`src/rtl/io_register_block.sv`:
```
// Memory-mapped LED / seven-segment / button peripheral for the ulisp register bus.
// Buttons are synchronised, debounced and reported as sticky rising-edge events (clear-on-read).
module io_register_block #(
  parameter int NUM_DIGITS      = 4,
  parameter int NUM_BUTTONS     = 4,
  parameter int LED_WIDTH       = 8,
  parameter int DEBOUNCE_CYCLES = 250000,
  parameter int LED_INDEX       = 1,
  parameter int DIGIT_BASE      = 2,
  parameter int BUTTON_INDEX    = 6,
  parameter int EVENT_INDEX     = 7,
  parameter int MODE_INDEX      = 8
) (
  input  logic                    clk,
  input  logic                    reset,
  input  logic [6:0]              register_index,
  input  logic                    register_read,
  input  logic                    register_write,
  input  logic [15:0]             register_write_value,
  output logic [15:0]             register_read_value,
  input  logic [NUM_BUTTONS-1:0]  buttons,
  output logic [LED_WIDTH-1:0]    led,
  output logic [7*NUM_DIGITS-1:0] segments
);

  localparam int CNT_W = $clog2(DEBOUNCE_CYCLES + 1);

  logic [6:0]             digit_store [NUM_DIGITS];
  logic [NUM_DIGITS-1:0]  mode;
  logic [NUM_BUTTONS-1:0] sync1, sync2, debounced, events;
  logic [NUM_BUTTONS-1:0] accept, rise;
  logic [CNT_W-1:0]       cnt [NUM_BUTTONS];
  logic [15:0]            read_mux;
  logic                   event_clear;
  logic                   unused_write_bits;

  assign unused_write_bits = ^register_write_value;
  assign event_clear = register_read && (register_index == 7'(EVENT_INDEX));

  function automatic logic [6:0] hex_decode(input logic [3:0] v);
    case (v)
      4'h0: hex_decode = 7'h3F;  4'h1: hex_decode = 7'h06;
      4'h2: hex_decode = 7'h5B;  4'h3: hex_decode = 7'h4F;
      4'h4: hex_decode = 7'h66;  4'h5: hex_decode = 7'h6D;
      4'h6: hex_decode = 7'h7D;  4'h7: hex_decode = 7'h07;
      4'h8: hex_decode = 7'h7F;  4'h9: hex_decode = 7'h6F;
      4'hA: hex_decode = 7'h77;  4'hB: hex_decode = 7'h7C;
      4'hC: hex_decode = 7'h39;  4'hD: hex_decode = 7'h5E;
      4'hE: hex_decode = 7'h79;  default: hex_decode = 7'h71;
    endcase
  endfunction

  // NOTE: sequential state uses non-blocking assignments so every flop samples pre-edge values.
  always_ff @(posedge clk or posedge reset) begin
    if (reset) begin
      led  <= '0;
      mode <= '0;
      // NOTE: the digit stores are an array but still need an explicit reset, element by element.
      for (int d = 0; d < NUM_DIGITS; d++) digit_store[d] <= '0;
    end else if (register_write) begin
      if (register_index == 7'(LED_INDEX))  led  <= register_write_value[LED_WIDTH-1:0];
      if (register_index == 7'(MODE_INDEX)) mode <= register_write_value[NUM_DIGITS-1:0];
      for (int d = 0; d < NUM_DIGITS; d++)
        if (register_index == 7'(DIGIT_BASE + d)) digit_store[d] <= register_write_value[6:0];
    end
  end

  // NOTE: every always_comb output gets a default first so no latch is inferred.
  always_comb begin
    segments = '0;
    for (int d = 0; d < NUM_DIGITS; d++)
      segments[7*d +: 7] = mode[d] ? hex_decode(digit_store[d][3:0]) : digit_store[d];
  end

  // A change is accepted on the cycle the counter has already seen DEBOUNCE_CYCLES-1 differing cycles.
  always_comb begin
    accept = '0;
    rise   = '0;
    for (int b = 0; b < NUM_BUTTONS; b++) begin
      accept[b] = (sync2[b] != debounced[b]) && (cnt[b] == CNT_W'(DEBOUNCE_CYCLES - 1));
      rise[b]   = accept[b] && sync2[b];
    end
  end

  always_ff @(posedge clk or posedge reset) begin
    if (reset) begin
      sync1     <= '0;
      sync2     <= '0;
      debounced <= '0;
      for (int b = 0; b < NUM_BUTTONS; b++) cnt[b] <= '0;
    end else begin
      sync1 <= buttons;
      sync2 <= sync1;
      for (int b = 0; b < NUM_BUTTONS; b++) begin
        if (accept[b]) begin
          debounced[b] <= sync2[b];
          cnt[b]       <= '0;
        end else if (sync2[b] != debounced[b]) begin
          cnt[b] <= cnt[b] + CNT_W'(1);
        end else begin
          cnt[b] <= '0;
        end
      end
    end
  end

  // A clearing read drops every returned bit, but a rise in the same cycle still lands.
  always_ff @(posedge clk or posedge reset) begin
    if (reset)            events <= '0;
    else if (event_clear) events <= rise;
    else                  events <= events | rise;
  end

  always_comb begin
    read_mux = '0;
    if (register_index == 7'(LED_INDEX))    read_mux = 16'(led);
    if (register_index == 7'(MODE_INDEX))   read_mux = 16'(mode);
    if (register_index == 7'(BUTTON_INDEX)) read_mux = 16'(debounced);
    if (register_index == 7'(EVENT_INDEX))  read_mux = 16'(events);
    for (int d = 0; d < NUM_DIGITS; d++)
      if (register_index == 7'(DIGIT_BASE + d)) read_mux = 16'(digit_store[d]);
  end

  always_ff @(posedge clk or posedge reset) begin
    if (reset)              register_read_value <= '0;
    else if (register_read) register_read_value <= read_mux;
  end

endmodule
```
`config.mk`:
```
export PLATFORM = asap7
export DESIGN_NAME = io_register_block
export DESIGN_NICKNAME = d
export VERILOG_FILES = /design/src/rtl/io_register_block.sv
export SDC_FILE = /design/constraint.sdc
export NUM_CORES = 1
export LEC_CHECK = 0
export ABC_AREA = 1
export BUFFER_PORTS_ARGS = -buffer_cell BUFx4_ASAP7_75t_R
export CORE_MARGIN = 2.5
export CORE_UTILIZATION = 45
export CORNER = TC
export CTS_BUF_LIST = BUFx8_ASAP7_75t_R
export DETAILED_ROUTE_END_ITERATION = 7
export GPL_TIMING_DRIVEN = 1
export HOLD_SLACK_MARGIN = 8.0
export PLACE_DENSITY_LB_ADDON = 0.12
export SETUP_SLACK_MARGIN = 2.0
export SKIP_CTS_REPAIR_TIMING = 1
export SLEW_MARGIN = 20
export SYNTH_ARGS = -nofsm -noshare
export SYNTH_HDL_FRONTEND = slang
export SYNTH_SLANG_ARGS = --single-unit
```
`constraint.sdc`:
```
# times in ps, capacitances in fF
create_clock -name clk -period 680 [get_ports clk]
set_input_delay 136 -clock clk [delete_from_list [all_inputs] [get_ports clk]]
set_output_delay 136 -clock clk [all_outputs]
set_load 2 [all_outputs]
```
`asap7_excerpts/config.mk`:
```
# From asap7/config.mk (excerpt)
# A value set with ?= is a default, which the design's own settings replace.
export DONT_USE_CELLS          = *x1p*_ASAP7* *xp*_ASAP7*
export DONT_USE_CELLS          += SDF* ICG*
export IO_PLACER_H             ?= M4
export IO_PLACER_V             ?= M5
export PLACE_DENSITY ?= 0.60
export MIN_ROUTING_LAYER       ?= M2
export MIN_CLK_ROUTING_LAYER   ?= M4
export MAX_ROUTING_LAYER       ?= M7
```
`asap7_excerpts/tech.lef`:
```
# From asap7/lef/asap7_tech_1x_201209.lef (excerpt)
LAYER M1
  TYPE ROUTING ;
  DIRECTION VERTICAL ;
  PITCH 0.036 ;
  WIDTH 0.018 ;
END M1
LAYER M2
  TYPE ROUTING ;
  DIRECTION HORIZONTAL ;
  WIDTH 0.018 ;
  PITCH 0.045 0.036 ;
END M2
LAYER M3
  TYPE ROUTING ;
  DIRECTION VERTICAL ;
  PITCH 0.036 ;
  WIDTH 0.018 ;
END M3
LAYER M4
  TYPE ROUTING ;
  DIRECTION HORIZONTAL ;
  PITCH 0.048 ;
  WIDTH 0.024 ;
END M4
LAYER M5
  TYPE ROUTING ;
  DIRECTION VERTICAL ;
  PITCH 0.048 ;
  WIDTH 0.024 ;
END M5
LAYER M6
  TYPE ROUTING ;
  DIRECTION HORIZONTAL ;
  PITCH 0.064 ;
  WIDTH 0.032 ;
END M6
LAYER M7
  TYPE ROUTING ;
  DIRECTION VERTICAL ;
  PITCH 0.064 ;
  WIDTH 0.032 ;
  TYPE ROUTING ;
  DIRECTION VERTICAL ;
END M7
# From asap7/lef/asap7sc7p5t_28_R_1x_220121a.lef (excerpt)
SITE asap7sc7p5t
  CLASS CORE ;
  SIZE 0.054 BY 0.270 ;
END asap7sc7p5t
```
`asap7_excerpts/setRC.tcl`:
```
# From asap7/setRC.tcl (excerpt)
# Resistance in kohm and capacitance in fF, per um of wire. Final timing uses extracted values instead.
set_layer_rc -layer M2 -resistance 4.62311E-02 -capacitance 1.84542E-01
set_layer_rc -layer M3 -resistance 3.63251E-02 -capacitance 1.53955E-01
set_layer_rc -layer M4 -resistance 2.03083E-02 -capacitance 1.89434E-01
set_layer_rc -layer M5 -resistance 1.93005E-02 -capacitance 1.71593E-01
set_layer_rc -layer M6 -resistance 1.18619E-02 -capacitance 1.76146E-01
set_layer_rc -layer M7 -resistance 1.25311E-02 -capacitance 1.47030E-01
set_wire_rc -signal -resistance 3.23151E-02 -capacitance 1.73323E-01
set_wire_rc -clock -resistance 5.13971E-02 -capacitance 1.44549E-01
```
`asap7_excerpts/cells.lib`:
```
/* Parts of the Liberty data used for synthesis and timing (excerpt, values as in the source). It
   holds, for a selection of cell families, the type with the most instances after synthesis of the
   first run. Some cells of the worst setup path after layout of the first run are included. Some of
   that path's arcs have their delay table, in full. The other tables are samples, cut to their
   first index points. Units and nominal conditions, the same in each file, are given once.
   Everything else is left out. */
/* asap7/lib/NLDM/asap7sc7p5t_AO_RVT_TT_nldm_211120.lib.gz */
library (asap7sc7p5t_AO_RVT_TT_nldm_211120) {
  delay_model : table_lookup;
  capacitive_load_unit (1,ff);
  leakage_power_unit : "1pW";
  time_unit : "1ps";
  voltage_unit : "1V";
  nom_temperature : 25;
  nom_voltage : 0.7;
  operating_conditions (PVT_0P7V_25C) {
    process : 1;
    temperature : 25;
    voltage : 0.7;
  }
  cell (AO21x1_ASAP7_75t_R) {
    area : 0.08748;
    leakage_power () {
      value : 121.333;
    }
    pin (Y) {
      direction : output;
      function : "(A1 * A2) + (B)";
      max_capacitance : 46.08;
    }
    pin (A1) {
      direction : input;
      capacitance : 0.556025;
      rise_capacitance : 0.556025;
      fall_capacitance : 0.547479;
    }
    pin (A2) {
      direction : input;
      capacitance : 0.57002;
      rise_capacitance : 0.57002;
      fall_capacitance : 0.56961;
    }
    pin (B) {
      direction : input;
      capacitance : 0.570737;
      rise_capacitance : 0.56451;
      fall_capacitance : 0.570737;
    }
  }
}
/* asap7/lib/NLDM/asap7sc7p5t_INVBUF_RVT_TT_nldm_220122.lib.gz */
library (asap7sc7p5t_INVBUF_RVT_TT_nldm_211120) {
  lu_table_template (delay_template_7x7_x1) {
    variable_1 : input_net_transition;
    variable_2 : total_output_net_capacitance;
  }
  cell (BUFx4_ASAP7_75t_R) {
    area : 0.10206;
    pin (Y) {
      direction : output;
      function : "A";
      max_capacitance : 184.32;
      timing () {
        related_pin : "A";
        timing_sense : positive_unate;
        timing_type : combinational;
        cell_fall (delay_template_7x7_x1) {
          index_1 ("5, 10, 20, 40, 80, 160, 320");
          index_2 ("2.88, 5.76, 11.52, 23.04, 46.08, 92.16, 184.32");
          values ( \
            "26.2343, 29.8807, 35.8191, 46.0612, 65.2762, 102.994, 178.149", \
            "27.8941, 31.5193, 37.4587, 47.7371, 66.9636, 104.715, 179.896", \
            "31.4725, 35.1102, 41.0524, 51.3385, 70.5737, 108.308, 183.491", \
            "38.9116, 42.5448, 48.4766, 58.6905, 77.8623, 115.406, 190.55", \
            "50.9699, 54.8296, 60.9802, 71.3553, 90.5755, 128.231, 203.381", \
            "67.451, 71.7564, 78.3801, 89.2315, 108.58, 146.122, 221.033", \
            "89.6679, 94.5543, 101.947, 113.531, 133.21, 170.792, 245.969" \
          );
        }
      }
    }
    pin (A) {
      direction : input;
      capacitance : 0.538751;
      rise_capacitance : 0.538751;
      fall_capacitance : 0.538594;
    }
  }
  cell (INVx1_ASAP7_75t_R) {
    area : 0.04374;
    leakage_power () {
      value : 51.1588;
    }
    pin (Y) {
      direction : output;
      function : "!A";
      max_capacitance : 46.08;
    }
    pin (A) {
      direction : input;
      capacitance : 0.619928;
      rise_capacitance : 0.619928;
      fall_capacitance : 0.619647;
    }
  }
}
/* asap7/lib/NLDM/asap7sc7p5t_SEQ_RVT_TT_nldm_220123.lib */
library (asap7sc7p5t_SEQ_RVT_TT_nldm_220123) {
  power_lut_template (passive_power_template_7x1) {
    variable_1 : input_transition_time;
  }
  cell (DFFASRHQNx1_ASAP7_75t_R) {
    area : 0.37908;
    leakage_power () {
      value : 288.555;
    }
    pin (QN) {
      direction : output;
      function : "IQN";
      max_capacitance : 46.08;
    }
    pin (CLK) {
      direction : input;
      capacitance : 0.462899;
      rise_capacitance : 0.462899;
      fall_capacitance : 0.461096;
      internal_power () {
        when : "(!D * !RESETN * !SETN * !QN)";
        rise_power (passive_power_template_7x1) {
          index_1 ("5, 10");
          values ( \
            "0.267014, 0.264108" \
          );
        }
      }
    }
    pin (D) {
      direction : input;
      capacitance : 0.561679;
      rise_capacitance : 0.561679;
      fall_capacitance : 0.558755;
    }
    pin (RESETN) {
      direction : input;
      capacitance : 0.73979;
      rise_capacitance : 0.73979;
      fall_capacitance : 0.737324;
    }
    pin (SETN) {
      direction : input;
      capacitance : 1.07945;
      rise_capacitance : 1.07724;
      fall_capacitance : 1.07945;
    }
    ff (IQN,IQNN) {
      clear : "!SETN";
      clocked_on : "CLK";
      next_state : "!D";
      preset : "!RESETN";
    }
  }
}
/* asap7/lib/NLDM/asap7sc7p5t_SIMPLE_RVT_TT_nldm_211120.lib.gz */
library (asap7sc7p5t_SIMPLE_RVT_TT_nldm_211120) {
  lu_table_template (delay_template_7x7_x1) {
    variable_1 : input_net_transition;
    variable_2 : total_output_net_capacitance;
  }
  cell (NAND2x1_ASAP7_75t_R) {
    area : 0.08748;
    leakage_power () {
      value : 91.2355;
    }
    pin (Y) {
      direction : output;
      function : "(!A) + (!B)";
      max_capacitance : 46.08;
    }
    pin (A) {
      direction : input;
      capacitance : 0.990183;
      rise_capacitance : 0.990183;
      fall_capacitance : 0.953971;
    }
    pin (B) {
      direction : input;
      capacitance : 0.990331;
      rise_capacitance : 0.988843;
      fall_capacitance : 0.990331;
    }
  }
  cell (NOR2x1_ASAP7_75t_R) {
    area : 0.08748;
    leakage_power () {
      value : 82.0628;
    }
    pin (Y) {
      direction : output;
      function : "(!A * !B)";
      max_capacitance : 46.08;
      timing () {
        related_pin : "B";
        timing_sense : negative_unate;
        timing_type : combinational;
        cell_fall (delay_template_7x7_x1) {
          index_1 ("5, 10, 20, 40, 80, 160, 320");
          index_2 ("0.72, 1.44, 2.88, 5.76, 11.52, 23.04, 46.08");
          values ( \
            "7.43746, 9.9339, 14.7059, 24.0768, 42.7838, 80.1094, 154.764", \
            "9.06089, 11.5417, 16.4448, 25.7787, 44.5342, 81.8424, 156.466", \
            "11.6821, 14.8341, 19.867, 29.299, 48.0189, 85.2409, 159.968", \
            "15.2783, 19.5744, 26.2043, 36.3938, 55.0684, 92.5107, 166.811", \
            "20.1884, 25.9605, 35.1044, 48.7026, 69.7167, 107.044, 181.205", \
            "26.9752, 34.8514, 47.2917, 66.0905, 94.0984, 135.964, 210.14", \
            "36.3657, 47.0843, 63.6853, 89.4632, 127.108, 184.665, 268.804" \
          );
        }
      }
    }
    pin (A) {
      direction : input;
      capacitance : 1.00136;
      rise_capacitance : 0.963743;
      fall_capacitance : 1.00136;
    }
    pin (B) {
      direction : input;
      capacitance : 1.01718;
      rise_capacitance : 1.01718;
      fall_capacitance : 1.01471;
    }
  }
}
```
; ---- Yosys cells after proc, flatten, opt, wreduce, memory -nomap -nowiden
; Memory sizes are Yosys's and may differ from the RTL's.
; Index checks and enable logic that the tools add are counted.
[totals]
n_memories = 4
in_bits = 31
wordCells = 79
register_bits = 144
output_inout_bits = 52
rom_bits = 448
[memory_table]
columns = memory, words, word_bits, rd, rd_ports_with_merged_regs, write_ports, line
row1 = (name not given), 16, 7, 1, 0, 0, 41  ; case (v)
row2 = (name not given), 16, 7, 1, 0, 0, 41
row3 = (name not given), 16, 7, 1, 0, 0, 41
row4 = (name not given), 16, 7, 1, 0, 0, 41
[classes]
bitwise = 1
eq_ne = 16
reduce_logical = 15
n_mux = 21
add_sub_neg = 4
[ops]
columns = operator, n
row1 = 18-bit two-way mux, 8
row2 = 16-bit two-way mux, 7
row3 = 18-bit by 1-bit adder with 18-bit output (second input constant), 4
row4 = 18-bit equality test (second input constant), 4
row5 = 7-bit by 3-bit equality test with 1-bit output (second input constant), 4
row6 = 7-bit two-way mux, 4
row7 = 7-bit by 2-bit equality test with 1-bit output (second input constant), 2
row8 = 2-bit AND reduction, 6
row9 = 1-bit logical AND, 9
row10 = 8-bit two-way mux, 1
row11 = 7-bit by 1-bit equality test with 1-bit output (second input constant), 1
row12 = 7-bit by 4-bit equality test with 1-bit output (second input constant), 1
row13 = 4-bit two-way mux, 1
row14 = 1-bit inequality test, 4
row15 = 4-bit OR, 1

; ---- Depth between registers and ports, before layout
; Gate-level depths: netlist of the first run.
[logic_depth]
depth_word = 9
depth_mapped = 8
depth_no_buf = 8

; ---- Worst setup path before layout of the first run
; OpenSTA, ideal clock, no wires.
[synth_path]
path_kind = register -> output
start = register digit_store[9] (netlist bit)
end = output segments[20]
path_slack_ps = 328.5
required_ps = 544.0
arrival_ps = 215.5
path_stages_with_launch = 7
path_buffers = 1
path_cell_list = DFFASRHQNx1 BUFx2 INVx1 NOR2x1 OR4x1 NAND2x1 OAI22x1
[synth_via]
elab_chain_cells = 2
[synth_lines]
columns = element, line
row1 = start: declaration, 28  ; logic [6:0] digit_store [NUM_DIGITS];
row2 = start signal: indexed assignment, 64  ; if (register_index == 7'(DIGIT_BASE + d)) digit_store[d] <= register_write_value[6:0];
row3 = memory 16 x 7 bit, --
row4 = 7-bit two-way mux, 72  ; segments[7*d +: 7] = mode[d] ? hex_decode(digit_store[d][3:0]) : digit_store[d];
row5 = end: declaration, 23  ; output logic [7*NUM_DIGITS-1:0] segments
; Every way passes these cells.

; ---- Worst setup path after layout of the first run
; Ends and elaborated chain as after synthesis.

; ---- Cells and area after synthesis of the first run, for the excerpt's cell types
[synth_cells_by_type]
columns = lib_cell, n, total_area_um2
row1 = INVx1, 141, 6.167
row2 = DFFASRHQNx1, 136, 51.555
row3 = NOR2x1, 121, 10.585
row4 = AO21x1, 94, 8.223
row5 = NAND2x1, 87, 7.611
row6 = types not in the excerpt (36), 350, 38.185
row7 = all cells, 929, 122.326

; ---- Slew, load and delay along the final worst setup path of the first run
; With extracted wires. A load is pins plus wire; the timer also models wire resistance, so a delay can differ from the table's value at that load.
[layout_launch]
path_kind = register -> output
launch_clk_at_ps = 65.2
[layout_path_arcs]
columns = lib_cell, pins, edge_in_out, input_wire_delay_ps, input_transition_ps, load_fF, cell_delay_ps
row1 = DFFASRHQNx1, CLK->QN, rise->fall, 0.0, 16.1, 6.20, 85.7
row2 = INVx1, A->Y, fall->rise, 0.7, 61.3, 7.73, 55.1
row3 = NOR2x1, B->Y, rise->fall, 0.5, 79.8, 2.52, 32.6
row4 = OR4x1, B->Y, fall->fall, 0.2, 38.9, 1.26, 44.9
row5 = NAND2x1, B->Y, fall->rise, 0.1, 18.5, 1.17, 14.9
row6 = OAI22x1, A1->Y, rise->fall, 0.1, 34.5, 0.96, 17.9
row7 = BUFx4, A->Y, fall->fall, 0.2, 27.3, 2.37, 33.4
[layout_path_end]
arrival_ps = 352.0
required_ps = 544.0
path_slack_ps = 192.0

==> results of run 1 <==
[worst max-delay path, delay by kind of cell, from the launching register on]
kind / cells / cell delay, ps
buffers and inverters: 2 / 89
AND/OR/NAND/NOR: 3 / 92
flip-flops: 1 / 86
AO/OA/AOI/OAI: 1 / 18
[final cells by class]
class                      instances  area [um2]
fill                            1505         126
multi-input combinational        609        61.2
sequential                       136        51.6
timing repair buffer              67        6.88
inverter                         145        6.52
tie                              144        6.30
tap                              120        3.50
clock buffer                      18        3.15
clock inverter                    13        1.01
[metal layers]
layer | routed length, um | track usage, % | vias to the layer above | share of wire [%]
M5 | 70 | 1.74 | 0 | 3.0
M7 | 0 | 0 | - | 0
M4 | 153 | 1.71 | 53 | 6.5
M3 | 1190 | 12.7 | 309 | 50
M1 | - | - | 3255 | -
M6 | 0 | 0 | 0 | 0
M2 | 947 | 14.4 | 4597 | 40
[cell families after synthesis]
family | Yosys count | synth area share (%)
other | 2 | 0.0715
AND/OR/NAND/NOR | 377 | 29.2
XOR/XNOR | 17 | 2.24
buffers and inverters | 182 | 7.76
flip-flops | 136 | 42.1
AO/OA/AOI/OAI | 215 | 18.6
[power groups by stage]
stage / Clock, uW / Combinational (uW) / Sequential (uW)
2_1_floorplan: 0 / 109 / 188
4_1_cts: 195 / 131 / 194
3_5_place_dp: 0 / 131 / 198
5_1_grt: 202 / 138 / 195
6_report: 191 / 130 / 194
3_3_place_gp: 0 / 130 / 198
[per-stage QoR]
step,worst slack (ps),util [%],hold WS [ps],power [uW],std cells
2_1_floorplan,177,-,46.6,297,1071
3_3_place_gp,263,51.1,47.3,329,1221
3_5_place_dp,264,51.1,47.1,329,1221
4_1_cts,193,52.7,46.5,520,1252
5_1_grt,179,52.7,47.1,535,1252
6_report,192,52.7,46.4,515,1252
[cells in the mapped netlist, types with 2 or more instances]
master / instances / area (um2)
AND2x2: 21 / 1.84
AND3x1: 67 / 5.86
AND4x1: 13 / 1.33
AO21x1: 94 / 8.22
AO22x1: 4 / 0.525
AOI211x1: 2 / 0.350
AOI21x1: 25 / 2.92
AOI22x1: 11 / 1.60
BUFx2: 29 / 2.11
BUFx3: 4 / 0.350
BUFx6f: 3 / 0.437
DFFASRHQNx1: 136 / 51.6
INVx1: 141 / 6.17
INVx2: 2 / 0.117
NAND2x1: 87 / 7.61
NAND2x2: 5 / 0.729
NAND3x1: 8 / 1.28
NAND3x2: 2 / 0.583
NOR2x1: 121 / 10.6
NOR2x2: 7 / 1.02
NOR3x1: 5 / 0.802
OA211x2: 10 / 1.17
OA21x2: 29 / 2.96
OAI21x1: 27 / 3.15
OAI22x1: 12 / 1.75
OR2x2: 4 / 0.350
OR3x1: 24 / 2.10
OR4x1: 9 / 0.919
XOR2x2: 15 / 2.41
[sequential cells by signal (all words and copies together) (netlist names)]
signal and count:
cnt 72, debounced 4, digit_store 28, events 4, led 8, mode 4
register_read_value 8, sync1 4, sync2 4
[cells in the final DEF, fill, tap and decap left out, types with 9 or more instances in the layout]
cell type / count
BUFx4: 66
OAI22x1: 12
OA21x2: 29
BUFx8: 18
OR3x1: 24
DFFASRHQNx1: 136
OA211x2: 10
OAI21x1: 27
OR4x1: 9
AND2x2: 21
AOI21x1: 25
INVx1: 142
AND4x1: 13
AND3x1: 67
NAND2x1: 87
AOI22x1: 11
NOR2x1: 121
TIEHIx1: 136
AO21x1: 94
XOR2x2: 15
[final timing paths]
path / endpoint / from / cells after the start
worst min-delay path: sync2[1] / sync1[1] / 1
min in group asynchronous: sync1[1] / reset / 2
worst max register to register: cnt[26] / sync2[2] / 5
worst max-delay path: segments[20] / digit_store[9] / 6
worst min register to register: sync2[1] / sync1[1] / 1
max in group asynchronous: digit_store[5] / reset / 3
==> reports/metrics.csv, run 1 <==
stage;metric;value;unit
synth;Seq/Total Area, Yosys;42.1;%
global_route;total track usage;6.26;%
cells_and_area;Layout area overhead;14.5;%
worst_setup_path;Startpoint Class;register;
timing;Slew HR;22.7;%
route;total wire length;2360;um
cells_and_area;share of post-route cells with drive strength above 1;17.7;%
global_route;vias in the first global route;7478;
global_route;first-pass GRT wire length;3810;um
power;Worst IR Drop VDD;1480;uV
timing;final setup violation count;0;
timing;Hold Vio Cnt, Final;0;
clocking;clock-pin slew on the worst setup and hold paths;16;ps
synth;Async S/R FF share, synth;100;%
timing;Final min period;488;ps
clocking;# clock sinks;136;
cells_and_area;antenna diode instance count;0;
worst_setup_path;CP arrival;352;ps
route;vias per std cell;6.56;
clocking;root buf cell;BUFx8;
clocking;CTS tree;built;
route;wire length per cell;1.88;um
worst_setup_path;slowest stage cell, crit path;DFFASRHQNx1;
run_status;status;complete, no violations;
floorplanning;Initial Util;46.0;%
synth;Gate Count Post-Synth;929;
floorplanning;Core Footprint;266;um2
route;1st-iter DRT viols;122;
timing;crit share post-route;71.8;%
synth;Primary FF master, synth;DFFASRHQNx1;
hold_path;Hold Path Class;reg -> reg;
worst_setup_path;worst-path fanout max;9;
power;register share of total power;37.7;%
power;cell-internal power;333;uW
synth;mean area per synthesized cell;0.132;um2
run;total of max-cap violations;0;
cells_and_area;nets@finish;1151;
place;placer congestion estimate;0.548;
timing;RSZ-0062 raised after global routing;no;
power;Leak;0.0992;uW
timing;Slew Viols, Final;0;
synth;Post-Syn Area;122;um2
clocking;Max clock buf depth;2;
power;power share of the combinational group;25.2;%
worst_setup_path;critical path data required time;544;ps
synth;Synth Warn #;1;
floorplanning;# rows;60;
worst_setup_path;CP cell instances;INVx1, NOR2x1, OR4x1, NAND2x1, OAI22x1, BUFx4;
route;DRC;0;
route;Routed Antenna Nets;0;
cells_and_area;Final Instance Area;140;um2
global_route;largest net degree at the start of global routing;82;
route;drt first pass iters;4;
floorplanning;io pins;83;
power;pwr/cell area;3670;nW/um2
timing;clock skew;7.76;ps
clocking;total CTS buffers;17;
route;vias;8214;
worst_setup_path;crit-path max cell delay;86;ps
timing;Worst Tran Pin Value;247;ps
floorplanning;die width;21.5;um
timing;upper clock frequency limit;2.05;GHz
place;Detailed Place HPWL;1800;um
power;switching share of power;35.3;%
power;Clk pwr share;37.1;%
worst_setup_path;reg2reg setup slack;405;ps
place;Placement Cell Area;136;um2
worst_setup_path;CP endpoint kind;output pin;
clocking;worst-skew pair later-pin latency;67;ps
timing;TNS Setup;0;ps
global_route;total gr overflow;0;
synth;synthesized flop and latch total;136;
worst_setup_path;WS Path Type;reg -> out;
power;Psw;182;uW
floorplanning;die area;462;um2
place;PortBufs;66;
clocking;H-tree levels;4;
synth;library cells used by synthesis;41;
floorplanning;Die Height;21.5;um
(Power assumes the default switching activity.)
==> run 2: changes to the inputs <==
- clock period: 680 -> 450 ps (I/O delays scaled with it)
==> run 2 against run 1 <==
Net effect:
- clock power is 70% higher
- total power is 59% higher
- first-iteration DRC count is 57% higher
- clock skew is 2.0 ps lower
- utilization is 0.87 points higher
- via count is 0.15% lower
- cell count is 0.64% higher
- clock-buffer cell count stayed put
- setup slack worse by 170 ps
- largest cell class unchanged
==> reports/metrics.csv, run 2 (synthesized netlist as in run 1, its figures left out) <==
stage;metric;value;unit;change
run_status;status;complete, no violations;;unchanged
worst_setup_path;Reg2Reg Depth;5;;unchanged
cells_and_area;Fillers;1439;;was 1505
cells_and_area;register area;51.6;um2;unchanged
floorplanning;# rows;60;;unchanged
cells_and_area;nets@finish;1158;;was 1151
timing;Slew HR;54.4;%;was 22.7%
cells_and_area;share of post-route cells with drive strength above 1;18.5;%;was 17.7%
route;total wire length;2380;um;was 2360 um
worst_setup_path;crit-path max cell delay;87;ps;was 86 ps
timing;Worst Tran Pin Value;146;ps;was 247 ps
global_route;vias in the first global route;7482;;was 7478
floorplanning;die area;462;um2;unchanged
floorplanning;Die Height;21.5;um;unchanged
global_route;largest net degree at the start of global routing;60;;was 82
timing;Slew Viols, Final;0;;unchanged
global_route;first-pass GRT wire length;3820;um;was 3810 um
cells_and_area;antenna diode instance count;0;;unchanged
route;M4 wire len;166;um;was 153 um
run;total of max-cap violations;0;;unchanged
route;1st-iter DRT viols;192;;was 122
cells_and_area;Largest register FFs;72;;unchanged
cells_and_area;Layout area overhead;16.4;%;was 14.5%
cells_and_area;Largest regs;cnt (72), digit_store (28);;unchanged
worst_setup_path;WS Path Type;reg -> out;;unchanged
route;Routed Antenna Nets;0;;unchanged
route;vias per std cell;6.51;;was 6.56
place;placer congestion estimate;0.556;;was 0.548
worst_setup_path;CP cell instances;INVx1, NOR2x1, OA211x2, OR3x1, OAI21x1, BUFx4;;was INVx1, NOR2x1, OR4x1, NAND2x1, OAI22x1, BUFx4
timing;Hold Vio Cnt, Final;0;;unchanged
clocking;H-tree levels;4;;unchanged
hold_path;hold path startpoint;buttons[0];;was sync1[1]
hold_path;Cells on Worst Hold Path;1;;unchanged
worst_setup_path;Buf/Inv on CP;2;;unchanged
worst_setup_path;Reg-to-Reg End;cnt[26];;unchanged
floorplanning;Initial Util;46.0;%;unchanged
cells_and_area;area occupied by multi-input gates;61.2;um2;unchanged
power;pwr/cell area;5730;nW/um2;was 3670 nW/um2
clocking;worst-skew pair later-pin latency;66;ps;was 67 ps
floorplanning;die width;21.5;um;unchanged
route;vias;8202;;was 8214
worst_setup_path;reg2reg setup slack;168;ps;was 405 ps
worst_setup_path;Startpoint Class;register;;unchanged
route;M2 WL;941;um;was 947 um
hold_path;Hold Path Class;in -> reg;;was reg -> reg
cells_and_area;commonest non-fill, non-tap cell in the layout;INVx1;;unchanged
clocking;clock-pin slew on the worst setup and hold paths;18;ps;was 16 ps
worst_setup_path;r2r startpoint;sync2[2];;unchanged
route;wire length per cell;1.88;um;about the same
timing;clock skew;5.73;ps;was 7.76 ps
cells_and_area;most frequent cells in the layout;139 x INVx1, 136 x DFFASRHQNx1, 136 x TIEHIx1, 121 x NOR2x1, 94 x AO21x1;;was 142 x INVx1, 136 x DFFASRHQNx1, 136 x TIEHIx1, 121 x NOR2x1, 94 x AO21x1
route;M3 WL post-DR;1200;um;was 1190 um
clocking;root buf cell;BUFx8;;unchanged
cells_and_area;Util after Layout;53.5;%;was 52.7%
worst_setup_path;CP arrival;338;ps;was 352 ps
global_route;total track usage;6.31;%;was 6.26%
worst_setup_path;Crit path max-delay family;flip-flops;;was simple AND/OR/NAND/NOR gates
timing;TNS Setup;0;ps;unchanged
place;Detailed Place HPWL;1820;um;was 1800 um
worst_setup_path;slowest stage cell, crit path;DFFASRHQNx1;;unchanged
global_route;total gr overflow;0;;unchanged
worst_setup_path;critical path data required time;360;ps;was 544 ps
place;PortBufs;66;;unchanged
timing;upper clock frequency limit;2.34;GHz;
route;drt first pass iters;6;;was 4
worst_setup_path;CP endpoint kind;output pin;;unchanged
route;DRC;0;;unchanged
timing;Final min period;428;ps;
timing;final setup violation count;0;;unchanged
power;Leak;0.101;uW;was 0.0992 uW
power;Worst IR Drop VDD;2350;uV;was 1480 uV
cells_and_area;Top reg by flops;cnt;;unchanged
clocking;Max clock buf depth;2;;unchanged
floorplanning;Core Footprint;266;um2;unchanged
timing;crit share post-route;95.1;%;
floorplanning;io pins;83;;unchanged
clocking;total CTS buffers;17;;unchanged
worst_setup_path;worst-path fanout max;7;;was 9
hold_path;Worst Hold End;sync1[0];;was sync2[1]
clocking;CTS tree;built;;unchanged
clocking;# clock sinks;136;;unchanged
timing;RSZ-0062 raised after global routing;no;;unchanged
run 2: worst max-delay path by stage:
stage,cells past startpoint,startpoint,slack [ps],to
floorplan,6,digit_store[9],144,segments[20]
global placement,6,digit_store[9],86,segments[20]
detailed placement,6,digit_store[9],85,segments[20]
CTS,6,digit_store[9],14,segments[20]
global route,6,digit_store[15],9,segments[7]
finish,6,digit_store[15],22,segments[7]
run 2: metal layers:
layer	global-route usage, %	share of wire (%)	vias to the layer above
M1	-	-	3270
M2	14.4	40	4560
M3	12.9	51	313
M4	1.81	7.0	59
M5	1.69	2.8	0
M6	0	0	0
M7	0	0	-
run 2: area by class of cell:
| class | instances | share of cell area [%] |
|---|---|---|
| tap | 120 | 2.46 |
| inverter | 145 | 4.59 |
| timing repair buffer | 74 | 5.30 |
| sequential | 136 | 36.2 |
| clock buffer | 18 | 2.21 |
| multi-input combinational | 609 | 43.0 |
| tie | 144 | 4.42 |
| clock inverter | 14 | 1.84 |
run 2: per-stage QoR:
step	cell area [um2]	hold WS (ps)	setup slack (ps)	power, uW	instances
floorplan	129	46.6	144	448	1071
global placement	137	48.0	86.0	500	1228
detailed placement	137	47.9	85.2	500	1228
CTS	142	30.5	14.0	823	1260
global route	142	27.8	9.01	848	1260
finish	142	33.0	22.1	816	1260
run 2: report_power, final:
| group | total [uW] | internal, uW | switching, uW |
|---|---|---|---|
| clock network | 324 | 157 | 167 |
| logic | 205 | 94.1 | 110 |
| registers | 287 | 264 | 23.2 |
| total | 816 | 515 | 301 |
==> run 3: changes to the inputs <==
- BUFFER_PORTS_ARGS: -buffer_cell BUFx4_ASAP7_75t_R -> -buffer_cell BUFx2_ASAP7_75t_R
==> run 3 against run 2 <==
Net effect:
- clock-buffer cell count decreased by 1
- worst hold slack got worse by 6.0 ps
- cell count fell by 0.24%
- cell area decreased by 2.4%
- total power fell by 5.2%
- die area stayed put
- highest routed layer unchanged
- via count up 0.83%
- maximum frequency fell by 0.39%
- largest cell class unchanged
- global-route usage decreased by 0.056 points
- sequential share of layout area increased by 0.90 points
- clock power fell by 9.0%
- critical endpoint is now segments[20]
- combinational power down 7%
==> reports/metrics.csv, run 3 (synthesized netlist as in run 1, its figures left out) <==
stage;metric;value;unit;change
worst_setup_path;CP endpoint kind;output pin;;unchanged
route;vias per std cell;6.58;;was 6.51
worst_setup_path;Worst Setup SP;digit_store[9];;was digit_store[15]
floorplanning;# rows;60;;unchanged
global_route;total track usage;6.25;%;was 6.31%
floorplanning;Die Height;21.5;um;unchanged
cells_and_area;commonest non-fill, non-tap cell in the layout;INVx1;;unchanged
worst_setup_path;Startpoint Class;register;;unchanged
cells_and_area;antenna diode instance count;0;;unchanged
cells_and_area;Util after Layout;52.2;%;was 53.5%
place;placer congestion estimate;0.557;;was 0.556
worst_setup_path;Buf/Inv on CP;2;;unchanged
timing;WHS;27.0;ps;was 33.0 ps
timing;crit share post-route;95.5;%;was 95.1%
place;PortBufs;66;;unchanged
timing;upper clock frequency limit;2.33;GHz;was 2.34 GHz
timing;Slew Viols, Final;0;;unchanged
timing;clock skew;5.50;ps;was 5.73 ps
worst_setup_path;r2r startpoint;cnt[21];;was sync2[2]
worst_setup_path;critical path data required time;360;ps;about the same
global_route;largest net degree at the start of global routing;86;;was 60
hold_path;Hold Path Class;in -> reg;;unchanged
floorplanning;die area;462;um2;unchanged
timing;TNS Setup;0;ps;unchanged
timing;Final min period;430;ps;was 428 ps
clocking;Max clock buf depth;2;;unchanged
worst_setup_path;WS Path Type;reg -> out;;unchanged
floorplanning;io pins;83;;unchanged
clocking;# clock sinks;136;;unchanged
worst_setup_path;reg2reg setup slack;175;ps;was 168 ps
route;1st-iter DRT viols;112;;was 192
worst_setup_path;crit-path max cell delay;84;ps;was 87 ps
timing;Hold Vio Cnt, Final;0;;unchanged
power;pwr/cell area;5570;nW/um2;was 5730 nW/um2
route;drt first pass iters;4;;was 6
route;total wire length;2370;um;was 2380 um
worst_setup_path;slowest stage cell, crit path;DFFASRHQNx1;;unchanged
route;DRC;0;;unchanged
route;vias;8270;;was 8202
cells_and_area;Layout area overhead;13.6;%;was 16.4%
run_status;status;complete, no violations;;unchanged
cells_and_area;Largest regs;cnt (72), digit_store (28);;unchanged
timing;Slew HR;50.6;%;was 54.4%
worst_setup_path;worst-path fanout max;9;;was 7
clocking;worst-skew pair later-pin latency;65;ps;was 66 ps
cells_and_area;most frequent cells in the layout;141 x INVx1, 136 x DFFASRHQNx1, 136 x TIEHIx1, 121 x NOR2x1, 94 x AO21x1;;was 139 x INVx1, 136 x DFFASRHQNx1, 136 x TIEHIx1, 121 x NOR2x1, 94 x AO21x1
global_route;first-pass GRT wire length;3790;um;was 3820 um
run;total of max-cap violations;0;;unchanged
worst_setup_path;CP arrival;340;ps;was 338 ps
cells_and_area;share of post-route cells with drive strength above 1;18.1;%;was 18.5%
route;wire length per cell;1.89;um;was 1.88 um
route;Routed Antenna Nets;0;;unchanged
hold_path;hold path startpoint;buttons[3];;was buttons[0]
place;dpl cells;1226;;was 1228
floorplanning;die width;21.5;um;unchanged
clocking;clock-pin slew on the worst setup and hold paths;17;ps;was 18 ps
cells_and_area;Fillers;1456;;was 1439
power;Worst IR Drop VDD;3070;uV;was 2350 uV
global_route;total gr overflow;0;;unchanged
cells_and_area;Top reg by flops;cnt;;unchanged
cells_and_area;fin cells;1257;;was 1260
timing;RSZ-0062 raised after global routing;no;;unchanged
clocking;CTS tree;built;;unchanged
worst_setup_path;Crit path max-delay family;simple AND/OR/NAND/NOR gates;;was flip-flops
cells_and_area;Largest register FFs;72;;unchanged
clocking;H-tree levels;4;;unchanged
timing;Worst Tran Pin Value;158;ps;was 146 ps
power;Leak;0.0959;uW;was 0.101 uW
worst_setup_path;CP cell instances;INVx1, NOR2x1, OR4x1, NAND2x1, OAI22x1, BUFx2;;was INVx1, NOR2x1, OA211x2, OR3x1, OAI21x1, BUFx4
clocking;root buf cell;BUFx8;;unchanged
clocking;total CTS buffers;17;;unchanged
timing;final setup violation count;0;;unchanged
cells_and_area;nets@finish;1156;;was 1158
floorplanning;Initial Util;46.0;%;unchanged
place;Detailed Place HPWL;1820;um;about the same
global_route;vias in the first global route;7464;;was 7482
power;Tot Pwr;774;uW;was 816 uW
floorplanning;Core Footprint;266;um2;unchanged
[run 3: cell count changes in the layout (fill, tap and decap cells not counted), moves of 2 or more]
cell	previous run	this run
BUFx2	0	66
INVx8	2	0
CKINVDCx5p33	4	1
INVx1	139	141
BUFx4	66	0
BUFx6f	2	0
[run 3: layout make-up]
type / count / area (um2) / area share [%]
multi-input cells: 609 / 61.2 / 44.0
flip-flops and latches: 136 / 51.6 / 37.1
inverters: 145 / 6.52 / 4.69
tie cells: 144 / 6.30 / 4.53
repair buffers: 72 / 5.45 / 3.92
well taps: 120 / 3.50 / 2.52
clock buffers: 17 / 2.97 / 2.14
clock inverters: 14 / 1.46 / 1.05
[run 3: report_power, final]
part	switching, uW	internal, uW	total (uW)
sequential	24.2	265	289
clock	152	144	295
combinational	109	80.9	190
[run 3: worst register-to-register path, stage by stage, from the launching register on]
cell and delay [ps]:
DFFASRHQNx1 68, NOR2x1 29, NAND2x1 21, NOR2x1 34
NAND3x2 42, NOR2x1 19, NAND2x1 17, AND3x1 27
[run 3: final timing paths]
| kind | endpoint | cells past startpoint |
|---|---|---|
| setup / recovery | segments[20] | 6 |
| hold / removal | sync1[3] | 1 |
| setup reg to reg | cnt[34] | 7 |
| hold reg to reg | sync2[3] | 1 |
| max in group asynchronous | digit_store[19] | 3 |
| min in group asynchronous | cnt[54] | 2 |
[run 3: per-layer routing]
layer  vias to the layer above  track usage (%)  wire length [um]
M3                         294             12.8              1190
M1                        3265                -                 -
M6                           0                0                 0
M5                           0             1.84                80
M2                        4658             14.2               941
M4                          53             1.69               153
M7                           -                0                 0
[run 3: metrics by stage]
stage,cell area [um2],worst slack (ps)
floorplan,129,144
global placement,135,88.8
detailed placement,135,88.3
CTS,139,17.5
global route,139,3.57
finish,139,20.4
